<file path="src/rtl/shift_right_seq_if.sv">
`default_nettype none
// ============================================================================
//  Module   : shift_right_seq_if
//  Purpose  : Request/result bundle for the sequential right shifter.
//             master drives the operation request and observes status/results.
//             slave is the shifter side.
//  Signals  : en      - start request
//             Rd1     - operand to shift (WIDTH bits)
//             Rd2     - unsigned shift amount (CNTW bits)
//             arith   - 0 = zero fill, 1 = sign fill
//             busy    - operation in progress
//             done    - one-cycle completion pulse
//             result  - registered result of last completed operation
//             carry   - last bit shifted out of last completed operation
//  Revision : 1.0  initial release
// ============================================================================
interface shift_right_seq_if #(
    parameter int WIDTH = 4,
    parameter int CNTW  = 4
);
    logic             en;
    logic [WIDTH-1:0] Rd1;
    logic [CNTW-1:0]  Rd2;
    logic             arith;
    logic             busy;
    logic             done;
    logic [WIDTH-1:0] result;
    logic             carry;

    modport master (
        output en, Rd1, Rd2, arith,
        input  busy, done, result, carry
    );

    modport slave (
        input  en, Rd1, Rd2, arith,
        output busy, done, result, carry
    );
endinterface
`default_nettype wire

</file>
<file path="src/rtl/shift_right_seq.sv">
`default_nettype none
// ============================================================================
//  Module   : shift_right_seq
//  Purpose  : Multi-cycle right shifter, one bit per clock. An accepted
//             request shifts Rd1 right by min(Rd2, WIDTH) places with zero or
//             sign fill, then pulses done for one cycle with result/carry.
//  Ports    : clk  - clock, all state changes on rising edge
//             rst  - synchronous active-high reset
//             bus  - shift_right_seq_if slave modport (request + results)
//  Params   : WIDTH - data width (>= 2), CNTW - shift-amount width
//  Revision : 1.0  initial release
// ============================================================================
module shift_right_seq #(
    parameter int WIDTH = 4,
    parameter int CNTW  = 4
) (
    input  wire logic        clk,
    input  wire logic        rst,
    shift_right_seq_if.slave bus
);
    // Counter must be able to hold WIDTH itself (saturated shift amount).
    localparam int          CW      = $clog2(WIDTH + 1);
    localparam logic [31:0] C_WIDTH = WIDTH;

    typedef enum logic [1:0] {
        S_IDLE  = 2'd0,
        S_SHIFT = 2'd1,
        S_DONE  = 2'd2
    } state_t;

    state_t           state_q,  state_d;
    logic [WIDTH-1:0] sreg_q,   sreg_d;
    logic             mode_q,   mode_d;
    logic [CW-1:0]    cnt_q,    cnt_d;
    logic             cbit_q,   cbit_d;
    logic [WIDTH-1:0] result_q, result_d;
    logic             carry_q,  carry_d;

    logic [CNTW-1:0]  w_rd2;
    logic [CW-1:0]    w_k;
    logic             w_fill;
    logic [WIDTH-1:0] w_shifted;

    assign w_rd2 = bus.Rd2;

    // Saturate the requested shift amount at WIDTH.
    assign w_k = (32'(w_rd2) >= C_WIDTH) ? CW'(WIDTH) : CW'(w_rd2);

    // In arithmetic mode the MSB is never overwritten, so it still holds the
    // original sign bit and can be replicated directly.
    assign w_fill    = mode_q & sreg_q[WIDTH-1];
    assign w_shifted = {w_fill, sreg_q[WIDTH-1:1]};

    always_comb begin
        state_d  = state_q;
        sreg_d   = sreg_q;
        mode_d   = mode_q;
        cnt_d    = cnt_q;
        cbit_d   = cbit_q;
        result_d = result_q;
        carry_d  = carry_q;
        case (state_q)
            S_IDLE: begin
                if (bus.en) begin
                    sreg_d = bus.Rd1;
                    mode_d = bus.arith;
                    cnt_d  = w_k;
                    cbit_d = 1'b0;
                    if (w_k == '0) begin
                        // Zero-length shift completes immediately.
                        state_d  = S_DONE;
                        result_d = bus.Rd1;
                        carry_d  = 1'b0;
                    end else begin
                        state_d = S_SHIFT;
                    end
                end
            end
            S_SHIFT: begin
                sreg_d = w_shifted;
                cbit_d = sreg_q[0];
                cnt_d  = cnt_q - CW'(1);
                if (cnt_q == CW'(1)) begin
                    state_d  = S_DONE;
                    result_d = w_shifted;
                    carry_d  = sreg_q[0];
                end
            end
            S_DONE: begin
                state_d = S_IDLE;
            end
            default: begin
                state_d = S_IDLE;
            end
        endcase
    end

    always_ff @(posedge clk) begin
        if (rst) begin
            state_q  <= S_IDLE;
            sreg_q   <= '0;
            mode_q   <= 1'b0;
            cnt_q    <= '0;
            cbit_q   <= 1'b0;
            result_q <= '0;
            carry_q  <= 1'b0;
        end else begin
            state_q  <= state_d;
            sreg_q   <= sreg_d;
            mode_q   <= mode_d;
            cnt_q    <= cnt_d;
            cbit_q   <= cbit_d;
            result_q <= result_d;
            carry_q  <= carry_d;
        end
    end

    assign bus.busy   = (state_q != S_IDLE);
    assign bus.done   = (state_q == S_DONE);
    assign bus.result = result_q;
    assign bus.carry  = carry_q;
endmodule
`default_nettype wire

</file>
<file path="src/flat_wrapper.sv">
// flat-port wrapper written by rule: the top's interface ports become plain ports
module shift_right_seq_flat 
#(
    parameter int WIDTH = 4,
    parameter int CNTW  = 4
)
  (clk, rst, bus_en, bus_Rd1, bus_Rd2, bus_arith, bus_busy, bus_done, bus_result, bus_carry);
  shift_right_seq_if #(.WIDTH(WIDTH), .CNTW(CNTW)) bus_i ();
  input  wire logic clk;
  input  wire logic rst;
  input wire logic [$bits(bus_i.en)-1:0] bus_en;
  input wire logic [$bits(bus_i.Rd1)-1:0] bus_Rd1;
  input wire logic [$bits(bus_i.Rd2)-1:0] bus_Rd2;
  input wire logic [$bits(bus_i.arith)-1:0] bus_arith;
  output wire logic [$bits(bus_i.busy)-1:0] bus_busy;
  output wire logic [$bits(bus_i.done)-1:0] bus_done;
  output wire logic [$bits(bus_i.result)-1:0] bus_result;
  output wire logic [$bits(bus_i.carry)-1:0] bus_carry;
  assign bus_i.en = bus_en;
  assign bus_i.Rd1 = bus_Rd1;
  assign bus_i.Rd2 = bus_Rd2;
  assign bus_i.arith = bus_arith;
  assign bus_busy = bus_i.busy;
  assign bus_done = bus_i.done;
  assign bus_result = bus_i.result;
  assign bus_carry = bus_i.carry;
  shift_right_seq #(.WIDTH(WIDTH), .CNTW(CNTW)) u_core (.clk(clk), .rst(rst), .bus(bus_i));
endmodule
</file>
<file path="config.mk">
export PLATFORM = ihp-sg13g2
export DESIGN_NAME = shift_right_seq_flat
export DESIGN_NICKNAME = d
export VERILOG_FILES = /design/src/rtl/shift_right_seq_if.sv /design/src/rtl/shift_right_seq.sv /design/src/flat_wrapper.sv
export SDC_FILE = /design/constraint.sdc
export NUM_CORES = 1
export LEC_CHECK = 0
export BUFFER_PORTS_ARGS = -buffer_cell sg13g2_buf_2
export CAP_MARGIN = 20
export CORE_MARGIN = 22
export CORE_UTILIZATION = 35
export DETAILED_ROUTE_END_ITERATION = 10
export PLACE_DENSITY = 0.58
export SLEW_MARGIN = 40
export SYNTH_ARGS = -nofsm -noshare
export SYNTH_HDL_FRONTEND = slang
export SYNTH_SLANG_ARGS = --single-unit
</file>
<file path="constraint.sdc">
create_clock -name clk -period 1.4 [get_ports clk]
set_clock_uncertainty 0.2 [all_clocks]
set_input_delay 0.14 -clock clk [delete_from_list [all_inputs] [get_ports clk]]
set_output_delay 0.14 -clock clk [all_outputs]
set_load 0.01 [all_outputs]
</file>
* After elaboration in Yosys (flattened, before gate mapping) *
Index checks and enable logic that the tools add are counted.
W data, S select, Z words.

storage, ports and cells
  output and inout bits = 7
  input bits = 12
  bits in latches = 0
  RAM bits = 0
  logic and storage cells = 40
  register bits after elaboration = 15
  bits in read-only memories = 0
  memories kept = 0

cells by class
  muxes and demuxes = 17
  add/subtract/negate cells = 1
  divide/modulo/power cells = 0
  magnitude comparators = 1
  multiply operators = 0
  reduce and logical (&&, ||, !) cells = 8
  eq/ne operators = 6
  shifts and indexed selects = 0
  bitwise gates (word level) = 1

operator list
  operator               count
  $mux W4                4
  $pmux W4 S2            2
  $mux W2                3
  $mux W3                2
  $pmux W3 S2            1
  $reduce_and A2 Y1      3
  $ge A4 B3 Y1 const B   1
  $ne A2 B1 Y1 const B   2
  $pmux W2 S2            1
  $reduce_and A4 Y1      1
  $reduce_bool A2 Y1     2
  $eq A3 B1 Y1 const B   1
  $logic_not A3 Y1       1
  $mux W1                3
  $sub A3 B1 Y3 const B  1
  $eq A2 B1 Y1 const B   1
  $eq A2 B2 Y1 const B   1
  $logic_not A2 Y1       1
  $ne A2 B2 Y1 const B   1
  $pmux W1 S2            1
  $and A1 B1 Y1          1

* Longest topological paths before layout *
Gate-level depths: netlist (run 1).

  word-level depth = 6
  depth in mapped cells = 5
  gate-level depth less buffers = 4

* Least setup slack after synthesis (run 1) *
Ideal clock, no wire load.

  kind = register to register
  from = reg u_core.state_q[0]
  to = reg u_core.result_q[2], in the netlist u_core.bus.result[2]
  stages on the path, launching flop included = 6
  arrival = 718 ps
  setup time = 138 ps
  path slack = 344 ps
  period minus slack after synthesis = 1056 ps
  path buffers = 1
  data required time = 1062 ps
  path through = dfrbpq_1 -> buf_2 -> nor2_1 -> and3_2 -> nor2_1 -> a221oi_1

on the way
  longest elaborated chain between the ends = 3
  elaborated cells between the ends (all ways) = 8
  those cells by class = eq/ne (4); mux (1); reduce/logical (3)

ends and longest elaborated chain
  what                                                         line                    text
  start, declared                                              shift_right_seq.sv:31   state_t state_q, state_d;
  start signal, assigned                                       shift_right_seq.sv:108  state_q <= state_d;
  $eq A2 B1 Y1 or $logic_not A2 Y1 (tied branches)             shift_right_seq.sv:62   case (state_q)
  $ne A2 B1 Y1 (no source line), or another cell as far along  n/a
  $reduce_and A4 Y1 (no source line)                           n/a
  end signal, assigned                                         shift_right_seq.sv:113  result_q <= result_d;
  end, declared                                                shift_right_seq.sv:36   logic [WIDTH-1:0] result_q, result_d;

Several ways; a longest one is shown, not always the timed one.
A chain may end at the register's enable or synchronous reset.

* Worst setup path in the final report (run 1) *
  from = in bus_Rd2[1]
  to = reg u_core.result_q[2], in the netlist u_core.bus.result[2]

on the way
  longest elaborated chain between the ends = 5

ends and longest elaborated chain
  what                                    line                   text
  start, declared                         flat_wrapper.sv:13     input wire logic [$bits(bus_i.Rd2)-1:0] bus_Rd2;
  $ge A4 B3 Y1                            shift_right_seq.sv:47  assign w_k = (32'(w_rd2) >= C_WIDTH) ? CW'(WIDTH) : CW'(w_rd2);
  $mux W3 (*)                             shift_right_seq.sv:47
  $logic_not A3 Y1 (*)                    shift_right_seq.sv:69  if (w_k == '0) begin
  $ne A2 B1 Y1 (no source line) (*)       n/a
  $reduce_and A4 Y1 (no source line) (*)  n/a

Mark *: on every way between the ends. The rest lies on a longest branch, timed or not.

==> impl_metrics.csv, run 1 <==
group,metric,value,unit
outcome,status,"finished, final reports clean",
route,route.detailed.drc,0,
worst_setup_path,worstPathRequired,1.23,ns
global_route,grtUsagemetal2,9.29,%
synthesis,synth_comb_area_leader,"simple AND/OR/NAND/NOR gates",
min_path,hp-class,"input pin to flip-flop",
timing,worst_pin_slew,0.276,ns
global_route,grt_overflow,0,
final_layout,final_common_cell,"buf_2",
worst_setup_path,path_delay_family,"buffers and inverters",
worst_setup_path,start_kind,"input pin",
power,pwr_density_cell,489,mW/mm²
worst_setup_path,worstPathCellList,"dlygate4sd3_1, buf_2, nor4_2, buf_2, and3_2, nor2_1, a221oi_1",
synthesis,synthDistinctLibCells,24,
timing,setup-violations-final,0,
timing,slew_violations,0,
power,leakagePower,152,nW
power,peakVddDrop,2.69,mV
route,via_per_inst,5.32,
global_route,gr-usage-metal3,6.02,%
synthesis,seq_area_frac_synth,47.7,%
global_route,grt_pass1_vias,821,
route,vias,761,
synthesis,synth_xor_xnor_area_share,0,%
timing,min_period,1.35,ns
clocking,cts.reportedPaths.clkPinSlew,0.05,ns
final_layout,layout_common_cells,"buf_2, nor3_1, nor2_1",
synthesis,yosysWarnings,1,
route,firstDrtPassIters,4,
worst_setup_path,crit_top_cell,"buf_2",
synthesis,synthSimpleGateAreaFrac,32.5,%
final_layout,final_nets,156,
worst_setup_path,worstSetupEndpointType,"flip-flop",
floorplanning,top_level_ports,19,
worst_setup_path,worstPathArrival,1.18,ns
synthesis,syn_area_per_cell,15.4,µm²
final_layout,antenna_cells,0,
global_route,grt_busiest_layer,"Metal2",
floorplanning,nWellTaps,0,
clocking,post_cts_resized,0,
floorplanning,die_w,110,µm
placed_design,port_buffers,18,
timing,fanout_violations,0,
final_layout,n_fill_cell,270,
synthesis,synth_cells,100,
synthesis,synth-compound-area-share,10.1,%
worst_setup_path,max_stage_delay,0.36,ns
global_route,use_metal4,0,%
floorplanning,die_area,0.0122,mm²
global_route,grt_pass1_wl,4820,µm
floorplanning,coreArea,0.00426,mm²
timing,fin_crit_sh,96.3,%
route,ant_nets,0,
synthesis,synthMuxAreaShare,4.71,%
worst_setup_path,crit_type,"input pin to flip-flop",
flow_run,maxCapViolations,0,
route,routed_wl,2990,µm
synthesis,ys_seq_elements,15,
route,drt-initial-drc-count,31,
worst_setup_path,worst-path-buf-inv,3,
clocking,cts_tree,"built",
final_layout,drive_gt1_share,20.3,%
global_route,antenna_found_initial,0,
timing,slew-limit-headroom,89.0,%
synthesis,netlist_area,0.00154,mm²
placed_design,gp_congestion,0.504,
timing,finalSetupTns,0,ns
clocking,clock_tree.buffer_depth,2,
floorplanning,initial_core_util,36.2,%
clocking,clk_latency,0.18,ns
route,wl_per_cell,20.9,µm
floorplanning,die_h,110,µm
timing,timing.fmax,742,MHz
placed_design,post-dp-hpwl,2400,µm
placed_design,place_area,0.00181,mm²
clocking,cts_buffers,5,
worst_setup_path,crit_slowest_cell,"dlygate4sd3_1",
final_layout,area_growth,25.2,%
timing,rsz0062_at_grt,"false",
clocking,htree_levels,2,
floorplanning,floorplan.rows,17,
timing,hold_violations,0,
worst_setup_path,cp_max_fo,5,
final_layout,final_area,0.00193,mm²
global_route,grtUsageTotal,3.72,%
clocking,clkSinkCount,15,
global_route,grt_max_degree,9,
clocking,root_buffer,"buf_2",
[logic make-up after synthesis]
kind of cell,Yosys count
AOI/OAI and AO/OA,15
and+or+nand+nor,54
buffers and inverters,11
other,1
DFF,15
muxes,4
[metal layers]
| layer | up-vias | wire length [µm] |
|---|---|---|
| Metal2 | 330 | 1660 |
| Metal4 | 0 | 15 |
| Metal1 | 427 | - |
| Metal3 | 4 | 1310 |
| Metal5 | - | 0 |
[stage by stage]
| step | std cells | util (%) | hold WS (ns) | setup slack [ns] | total power [mW] |
|---|---|---|---|---|---|
| floorplan | 114 | - | -0.00128 | 0.344 | 0.733 |
| global placement | 132 | 42.4 | 0.0922 | 0.176 | 0.775 |
| detailed placement | 132 | 42.4 | 0.100 | 0.153 | 0.776 |
| CTS | 142 | 45.1 | 0.0104 | 0.0561 | 0.953 |
| global route | 143 | 45.4 | 0.0167 | 0.0277 | 0.989 |
| finish | 143 | 45.4 | 0.0152 | 0.0522 | 0.944 |
[cells in the mapped netlist]
master | number | area (µm²)
a21o_1 | 1 | 12.7
a21oi_1 | 5 | 45.4
a221oi_1 | 2 | 29.0
a22oi_1 | 3 | 32.5
and2_1 | 2 | 18.1
and3_2 | 1 | 12.7
buf_1 | 2 | 14.5
buf_2 | 2 | 18.1
dfrbpq_1 | 15 | 735
inv_1 | 7 | 38.1
mux2_1 | 4 | 72.6
nand2_1 | 1 | 7.26
nand2b_1 | 3 | 27.2
nand2b_2 | 1 | 14.5
nand3_1 | 1 | 9.07
nand3b_1 | 1 | 12.7
nor2_1 | 16 | 116
nor2b_1 | 6 | 54.4
nor3_1 | 18 | 163
nor4_2 | 2 | 43.5
o21ai_1 | 4 | 36.3
or2_1 | 1 | 9.07
or3_1 | 1 | 12.7
tiehi | 1 | 7.26
[sequential cells by signal, indices dropped and copies added, names as in the netlist]
register	cells
u_core.cnt_q	3
u_core.sreg_q	4
u_core.state_q	2
u_core.bus.result	4
u_core.bus.carry	1
u_core.mode_q	1
[repair_timing]
| item | CTS | global route |
|---|---|---|
| hold buffers | 4 | 0 |
| hold endpoints to repair | 5 | 0 |
| setup buffers | 0 | 1 |
| setup endpoints to repair | 0 | 1 |
[worst reg2reg max path, stage by stage, from the launching register on]
cell and delay (ns):
dfrbpq_1 0.24, buf_1 0.16, nor2_1 0.14, and3_2 0.20
nor2_1 0.05, a221oi_1 0.13
[cell type report]
| cell class | count | area [µm²] | share of cell area (%) |
|---|---|---|---|
| Clock buffer | 5 | 45.4 | 2.35 |
| Clock inverter | 1 | 5.44 | 0.282 |
| Inverter | 7 | 38.1 | 1.97 |
| Multi-Input combinational cell | 73 | 729 | 37.8 |
| Sequential cell | 15 | 735 | 38.1 |
| Tie cell | 15 | 109 | 5.64 |
| Timing Repair Buffer | 27 | 269 | 13.9 |
[final timing paths]
path                                                        start                                end  slack [ns]  cells after the start
worst min-delay path                                   bus_Rd2[0]       u_core.cnt_q[0]$_SDFFE_PP0P_        0.02                      3
worst min register to register  u_core.bus.result[2]$_SDFFE_PP0P_  u_core.bus.result[2]$_SDFFE_PP0P_        0.11                      2
worst max-delay path                                   bus_Rd2[1]  u_core.bus.result[2]$_SDFFE_PP0P_        0.05                      7
worst max register to register     u_core.state_q[0]$_SDFFE_PP0P_  u_core.bus.result[2]$_SDFFE_PP0P_        0.14                      5
[power by group]
group          switching, mW  internal [mW]
Sequential            0.0192          0.620
Combinational         0.0704         0.0657
Clock                 0.0964         0.0727
Total                  0.186          0.758
Note: power is estimated with default switching activity, not from simulation.
==> inputs of run 2 (changes only) <==
--- a/config.mk
+++ b/config.mk
@@ -5,12 +5,12 @@
 export SDC_FILE = /design/constraint.sdc
 export NUM_CORES = 1
 export LEC_CHECK = 0
+export ABC_AREA = 1
 export BUFFER_PORTS_ARGS = -buffer_cell sg13g2_buf_2
-export CAP_MARGIN = 20
+export CAP_MARGIN = 40
 export CORE_MARGIN = 22
 export CORE_UTILIZATION = 35
 export DETAILED_ROUTE_END_ITERATION = 10
-export PLACE_DENSITY = 0.58
 export SLEW_MARGIN = 40
 export SYNTH_ARGS = -nofsm -noshare
 export SYNTH_HDL_FRONTEND = slang
==> impl_metrics.csv, run 2 <==
group,metric,value,unit
synthesis,synthDistinctLibCells,26,
worst_setup_path,worst-path-buf-inv,5,
synthesis,synth_area_leaders,"dfrbpq_1, o21ai_1, nor2_2",
final_layout,utilization,45.9,%
worst_setup_path,r2r-start,"u_core.state_q[0]$_SDFFE_PP0P_",
synthesis,ys_seq_elements,15,
min_path,hold_end,"u_core.sreg_q[0]$_SDFFE_PP0P_",
placed_design,place_area,0.00178,mm²
route,vias,754,
worst_setup_path,worstPathCellList,"dlygate4sd3_1, buf_2, o21ai_1, inv_2, buf_1, buf_1, a21oi_1",
route,wl_metal4,16,µm
worst_setup_path,worstRegToRegCells,7,
placed_design,gp_congestion,0.513,
worst_setup_path,crit_type,"input pin to flip-flop",
route,drt-initial-drc-count,33,
final_layout,final_area,0.00194,mm²
worst_setup_path,rrSetupSlack,0.19,ns
clocking,root_buffer,"buf_2",
route,wl_per_cell,19.3,µm
placed_design,post-dp-hpwl,2300,µm
worst_setup_path,path_delay_family,"buffers and inverters",
global_route,grtUsageTotal,3.70,%
global_route,antenna_found_initial,0,
global_route,grt_max_degree,9,
synthesis,synth_most_common_cell,"dfrbpq_1",
floorplanning,coreArea,0.00423,mm²
final_layout,final_cells,149,
final_layout,area_growth,27.6,%
timing,worst_pin_slew,0.225,ns
floorplanning,initial_core_util,35.9,%
min_path,hold_depth,4,
floorplanning,die_w,110,µm
timing,min_period,1.35,ns
clocking,htree_levels,2,
floorplanning,floorplan.rows,17,
flow_run,maxCapViolations,0,
timing,worst_hold_slack,0.0559,ns
timing,slew_violations,0,
clocking,cts_tree,"built",
route,firstDrtPassIters,2,
worst_setup_path,worstPathRequired,1.26,ns
route,routed_wl,2880,µm
synthesis,yosysTopAreaCellShare,48.4,%
timing,fanout_violations,0,
floorplanning,die_h,110,µm
power,total_power,1.11,mW
final_layout,antenna_cells,0,
worst_setup_path,worstPathArrival,1.21,ns
route,route.metal3.wl,1310,µm
placed_design,place_inst,135,
worst_setup_path,max_stage_delay,0.36,ns
placed_design,port_buffers,18,
route,route.layer.metal2.wl,1550,µm
final_layout,final_common_cell,"buf_2",
final_layout,final_nets,162,
power,leakagePower,151,nW
floorplanning,die_area,0.0121,mm²
route,route.detailed.drc,0,
worst_setup_path,worstSetupEndpointType,"flip-flop",
global_route,grt_pass1_wl,4720,µm
clocking,clk_latency,0.19,ns
min_path,hp-class,"input pin to flip-flop",
clocking,clkSinkCount,15,
clocking,cts.reportedPaths.clkPinSlew,0.04,ns
synthesis,yosysTopAreaCell,"dfrbpq_1",
synthesis,synth_ff_type,"dfrbpq_1",
min_path,min_from,"bus_Rd1[0]",
timing,setup-violations-final,0,
route,via_per_inst,5.06,
timing,slew-limit-headroom,91.0,%
global_route,grt_overflow,0,
synthesis,syn_area_per_cell,14.9,µm²
final_layout,drive_gt1_share,26.8,%
synthesis,yosysWarnings,1,
route,ant_nets,0,
synthesis,synth_cells,102,
final_layout,layout_common_cells,"buf_2, dfrbpq_1, tiehi",
timing,fin_crit_sh,96.4,%
worst_setup_path,start_kind,"input pin",
synthesis,netlist_area,0.00152,mm²
timing,timing.fmax,741,MHz
worst_setup_path,crit_top_cell,"buf_1",
global_route,grt_pass1_vias,808,
floorplanning,top_level_ports,19,
clocking,post_cts_resized,0,
power,pwr_density_cell,572,mW/mm²
power,peakVddDrop,4.24,mV
worst_setup_path,cp_max_fo,8,
synthesis,ys_top_cells_by_count,"dfrbpq_1, nand2_1, o21ai_1",
synthesis,seq_area_frac_synth,48.4,%
worst_setup_path,crit_slowest_cell,"dlygate4sd3_1",
worst_setup_path,r2r-end,"u_core.bus.result[2]$_SDFFE_PP0P_",
floorplanning,nWellTaps,0,
clocking,clock_tree.buffer_depth,2,
clocking,cts_buffers,5,
outcome,status,"finished, final reports clean",
timing,hold_violations,0,
run 2: changes by cell type after synthesis, moves of 3 or more:
cell	before	now
a21oi_1	5	8
mux2_1	4	0
nand2_1	1	12
nand3_1	1	5
nor2_1	16	10
nor2_2	0	9
nor2b_1	6	2
nor3_1	18	2
o21ai_1	4	11
run 2: cells by family (layout without fill, tap and decap cells):
logic type      Yosys count  after routing  share of synthesized area, %
other cells               1             15                         0.478
simple gates             49             49                          28.8
buf+inv                  13             46                          6.69
xor+xnor                  1              1                         0.956
flops                    15             15                          48.4
compound gates           23             23                          14.7
run 2: power by group:
| part | internal (mW) | switching, mW |
|---|---|---|
| registers | 0.661 | 0.0300 |
| logic | 0.111 | 0.137 |
| clock network | 0.0726 | 0.0961 |
| total | 0.845 | 0.263 |
run 2: what timing repair did:
item,in CTS,in global routing
hold buffers,5,0
setup endpoints to repair,0,3
setup buffers,0,3
endpoints found under the hold margin,6,0
run 2: stage by stage:
stage	worst slack (ns)	setup TNS, ns
after global routing	-0.0258	-0.0479
after floorplan	0.369	0
final	0.0506	0
after detailed placement	0.196	0
after global placement	0.218	0
after CTS	0.0365	0
run 2: routing by layer:
layer / track usage [%] / part of all wire (%)
Metal5: 0 / 0
Metal4: 0 / 0.56
Metal3: 5.95 / 46
Metal2: 9.26 / 54
run 2: worst register-to-register path, stage delays in order (launching register included):
cell and delay [ns]:
dfrbpq_1 0.25, o21ai_1 0.16, buf_1 0.11, a21oi_2 0.12
nand2_2 0.12, inv_4 0.06, nor2_2 0.04, nor2_2 0.05
run 2: layout make-up:
class,count,area (µm²)
clock buffer,5,45.4
clock inverter,1,5.44
fill,264,2290
inverter,11,79.8
multi-input combinational,73,675
sequential,15,735
tie,15,109
timing repair buffer,29,288
run 2: worst max-delay path by stage:
| stage | start | slack (ns) | cells after the start | to |
|---|---|---|---|---|
| global route | bus_en | -0.03 | 7 | u_core.cnt_q[0]$_SDFFE_PP0P_ |
| detailed placement | u_core.state_q[0]$_SDFFE_PP0P_ | 0.20 | 5 | u_core.cnt_q[0]$_SDFFE_PP0P_ |
| global placement | u_core.state_q[0]$_SDFFE_PP0P_ | 0.22 | 5 | u_core.cnt_q[0]$_SDFFE_PP0P_ |
| finish | bus_en | 0.05 | 7 | u_core.cnt_q[0]$_SDFFE_PP0P_ |
| floorplan | u_core.state_q[1]$_SDFFE_PP0P_ | 0.37 | 6 | u_core.bus.carry$_SDFFE_PP0P_ |
| CTS | bus_en | 0.04 | 7 | u_core.cnt_q[0]$_SDFFE_PP0P_ |
==> inputs of run 3 (changes only) <==
--- a/config.mk
+++ b/config.mk
@@ -11,6 +11,7 @@
 export CORE_MARGIN = 22
 export CORE_UTILIZATION = 35
 export DETAILED_ROUTE_END_ITERATION = 10
+export HOLD_SLACK_MARGIN = 0.12
 export SLEW_MARGIN = 40
 export SYNTH_ARGS = -nofsm -noshare
 export SYNTH_HDL_FRONTEND = slang
==> impl_metrics.csv, run 3 (same netlist as run 2, synthesis figures left out) <==
group,metric,value,unit
outcome,status,"finished, final reports clean",
floorplanning,coreArea,0.00423,mm²
worst_setup_path,cp_num_cells,7,
worst_setup_path,crit_type,"input pin to flip-flop",
placed_design,place_area,0.00178,mm²
min_path,min_from,"u_core.bus.result[0]$_SDFFE_PP0P_",
worst_setup_path,r2r-end,"u_core.bus.result[2]$_SDFFE_PP0P_",
final_layout,drive_gt1_share,25.5,%
worst_setup_path,rrSetupSlack,0.19,ns
worst_setup_path,path_delay_family,"buffers and inverters",
clocking,clkSinkCount,15,
route,ant_nets,0,
final_layout,antenna_cells,0,
worst_setup_path,worstPathCellList,"dlygate4sd3_1, buf_2, o21ai_1, inv_2, buf_1, buf_1, a21oi_1",
route,route.layer.metal2.wl,1570,µm
final_layout,final_nets,170,
worst_setup_path,worstPathRequired,1.26,ns
worst_setup_path,r2r-start,"u_core.state_q[0]$_SDFFE_PP0P_",
floorplanning,nWellTaps,0,
final_layout,layout_common_cells,"buf_2, dfrbpq_1, tiehi",
timing,min_period,1.35,ns
clocking,cts.reportedPaths.clkPinSlew,0.05,ns
power,peakVddDrop,4.24,mV
final_layout,final_area,0.00207,mm²
power,total_power,1.13,mW
global_route,antenna_found_initial,0,
timing,hold_violations,0,
route,firstDrtPassIters,2,
route,route.metal3.wl,1330,µm
worst_setup_path,crit_end,"u_core.cnt_q[0]$_SDFFE_PP0P_",
final_layout,area_growth,36.2,%
power,pwr_density_cell,546,mW/mm²
clocking,root_buffer,"buf_2",
worst_setup_path,max_stage_delay,0.36,ns
route,wl_per_cell,18.6,µm
timing,worst_pin_slew,0.226,ns
global_route,grt_overflow,0,
timing,fin_crit_sh,96.4,%
floorplanning,top_level_ports,19,
floorplanning,floorplan.rows,17,
timing,slew_violations,0,
worst_setup_path,worst-path-buf-inv,5,
global_route,grt_pass1_wl,4840,µm
timing,slew-limit-headroom,91.0,%
power,leakagePower,146,nW
worst_setup_path,critPathLaunch,"bus_en",
global_route,grtUsageTotal,3.76,%
route,vias,792,
route,route.detailed.drc,0,
worst_setup_path,start_kind,"input pin",
clocking,cts_tree,"built",
floorplanning,initial_core_util,35.9,%
route,maxUsedRoutingLayer,"Metal4",
route,routed_wl,2910,µm
placed_design,post-dp-hpwl,2300,µm
floorplanning,die_area,0.0121,mm²
worst_setup_path,crit_top_cell,"buf_1",
route,via_per_inst,5.04,
floorplanning,die_w,110,µm
min_path,hp-class,"flip-flop to flip-flop",
worst_setup_path,worstPathArrival,1.21,ns
global_route,grt_pass1_vias,847,
worst_setup_path,worstSetupEndpointType,"flip-flop",
final_layout,utilization,48.9,%
timing,setup-violations-final,0,
route,wl_metal4,16,µm
final_layout,final_common_cell,"buf_2",
floorplanning,die_h,110,µm
placed_design,gp_congestion,0.513,
timing,fanout_violations,0,
timing,timing.fmax,741,MHz
flow_run,maxCapViolations,0,
clocking,clock_tree.buffer_depth,2,
clocking,clk_latency,0.19,ns
clocking,htree_levels,2,
worst_setup_path,worstRegToRegCells,7,
placed_design,port_buffers,18,
route,drt-initial-drc-count,49,
clocking,cts_buffers,5,
worst_setup_path,cp_max_fo,8,
global_route,grt_max_degree,9,
clocking,post_cts_resized,0,
worst_setup_path,crit_slowest_cell,"dlygate4sd3_1",
[run 3: worst min-delay path by stage]
stage	endpoint	cells past startpoint
floorplan	u_core.cnt_q[2]$_SDFFE_PP0P_	1
global route	u_core.bus.result[1]$_SDFFE_PP0P_	2
global placement	u_core.mode_q$_SDFFE_PP0P_	2
CTS	u_core.bus.result[1]$_SDFFE_PP0P_	2
detailed placement	u_core.cnt_q[2]$_SDFFE_PP0P_	2
finish	u_core.bus.result[0]$_SDFFE_PP0P_	2
[run 3: through the flow]
step	instances	TNS [ns]	worst slack [ns]	hold slack, ns
after floorplan	116	0	0.369	-0.00728
after global placement	135	0	0.218	0.0851
after detailed placement	135	0	0.196	0.0960
after CTS	154	0	0.0365	0.122
after global routing	157	-0.0479	-0.0258	0.138
final	157	0	0.0504	0.119
[run 3: final cells by class]
cell class,count,area [µm²]
clock buffers,5,45.4
clock inverters,1,5.44
fillers,258,2160
inverters,11,79.8
multi-input cells,73,675
flip-flops and latches,15,735
tie cells,15,109
repair buffers,37,419
[run 3: power by group]
group	total [mW]	switching [mW]	internal, mW
clock network	0.169	0.0968	0.0726
logic	0.269	0.140	0.129
registers	0.690	0.0291	0.661
total	1.13	0.266	0.863
[run 3: worst min-delay path: cells and delay by family, from the launching register on]
family / cells / cell delay, ns
DFF: 1 / 0.19
and+or+nand+nor: 2 / 0.11
[run 3: metal layers]
metal | GRT usage, % | vias up
Metal3 | 6.04 | 6
Metal1 | - | 437
Metal4 | 0 | 0
Metal5 | 0 | -
Metal2 | 9.42 | 349
[run 3: timing repair]
item | 4_1_cts | 5_1_grt
setup buffers | 0 | 3
hold buffers | 13 | 0
setup endpoints to repair | 0 | 3
endpoints found under the hold margin | 11 | 0
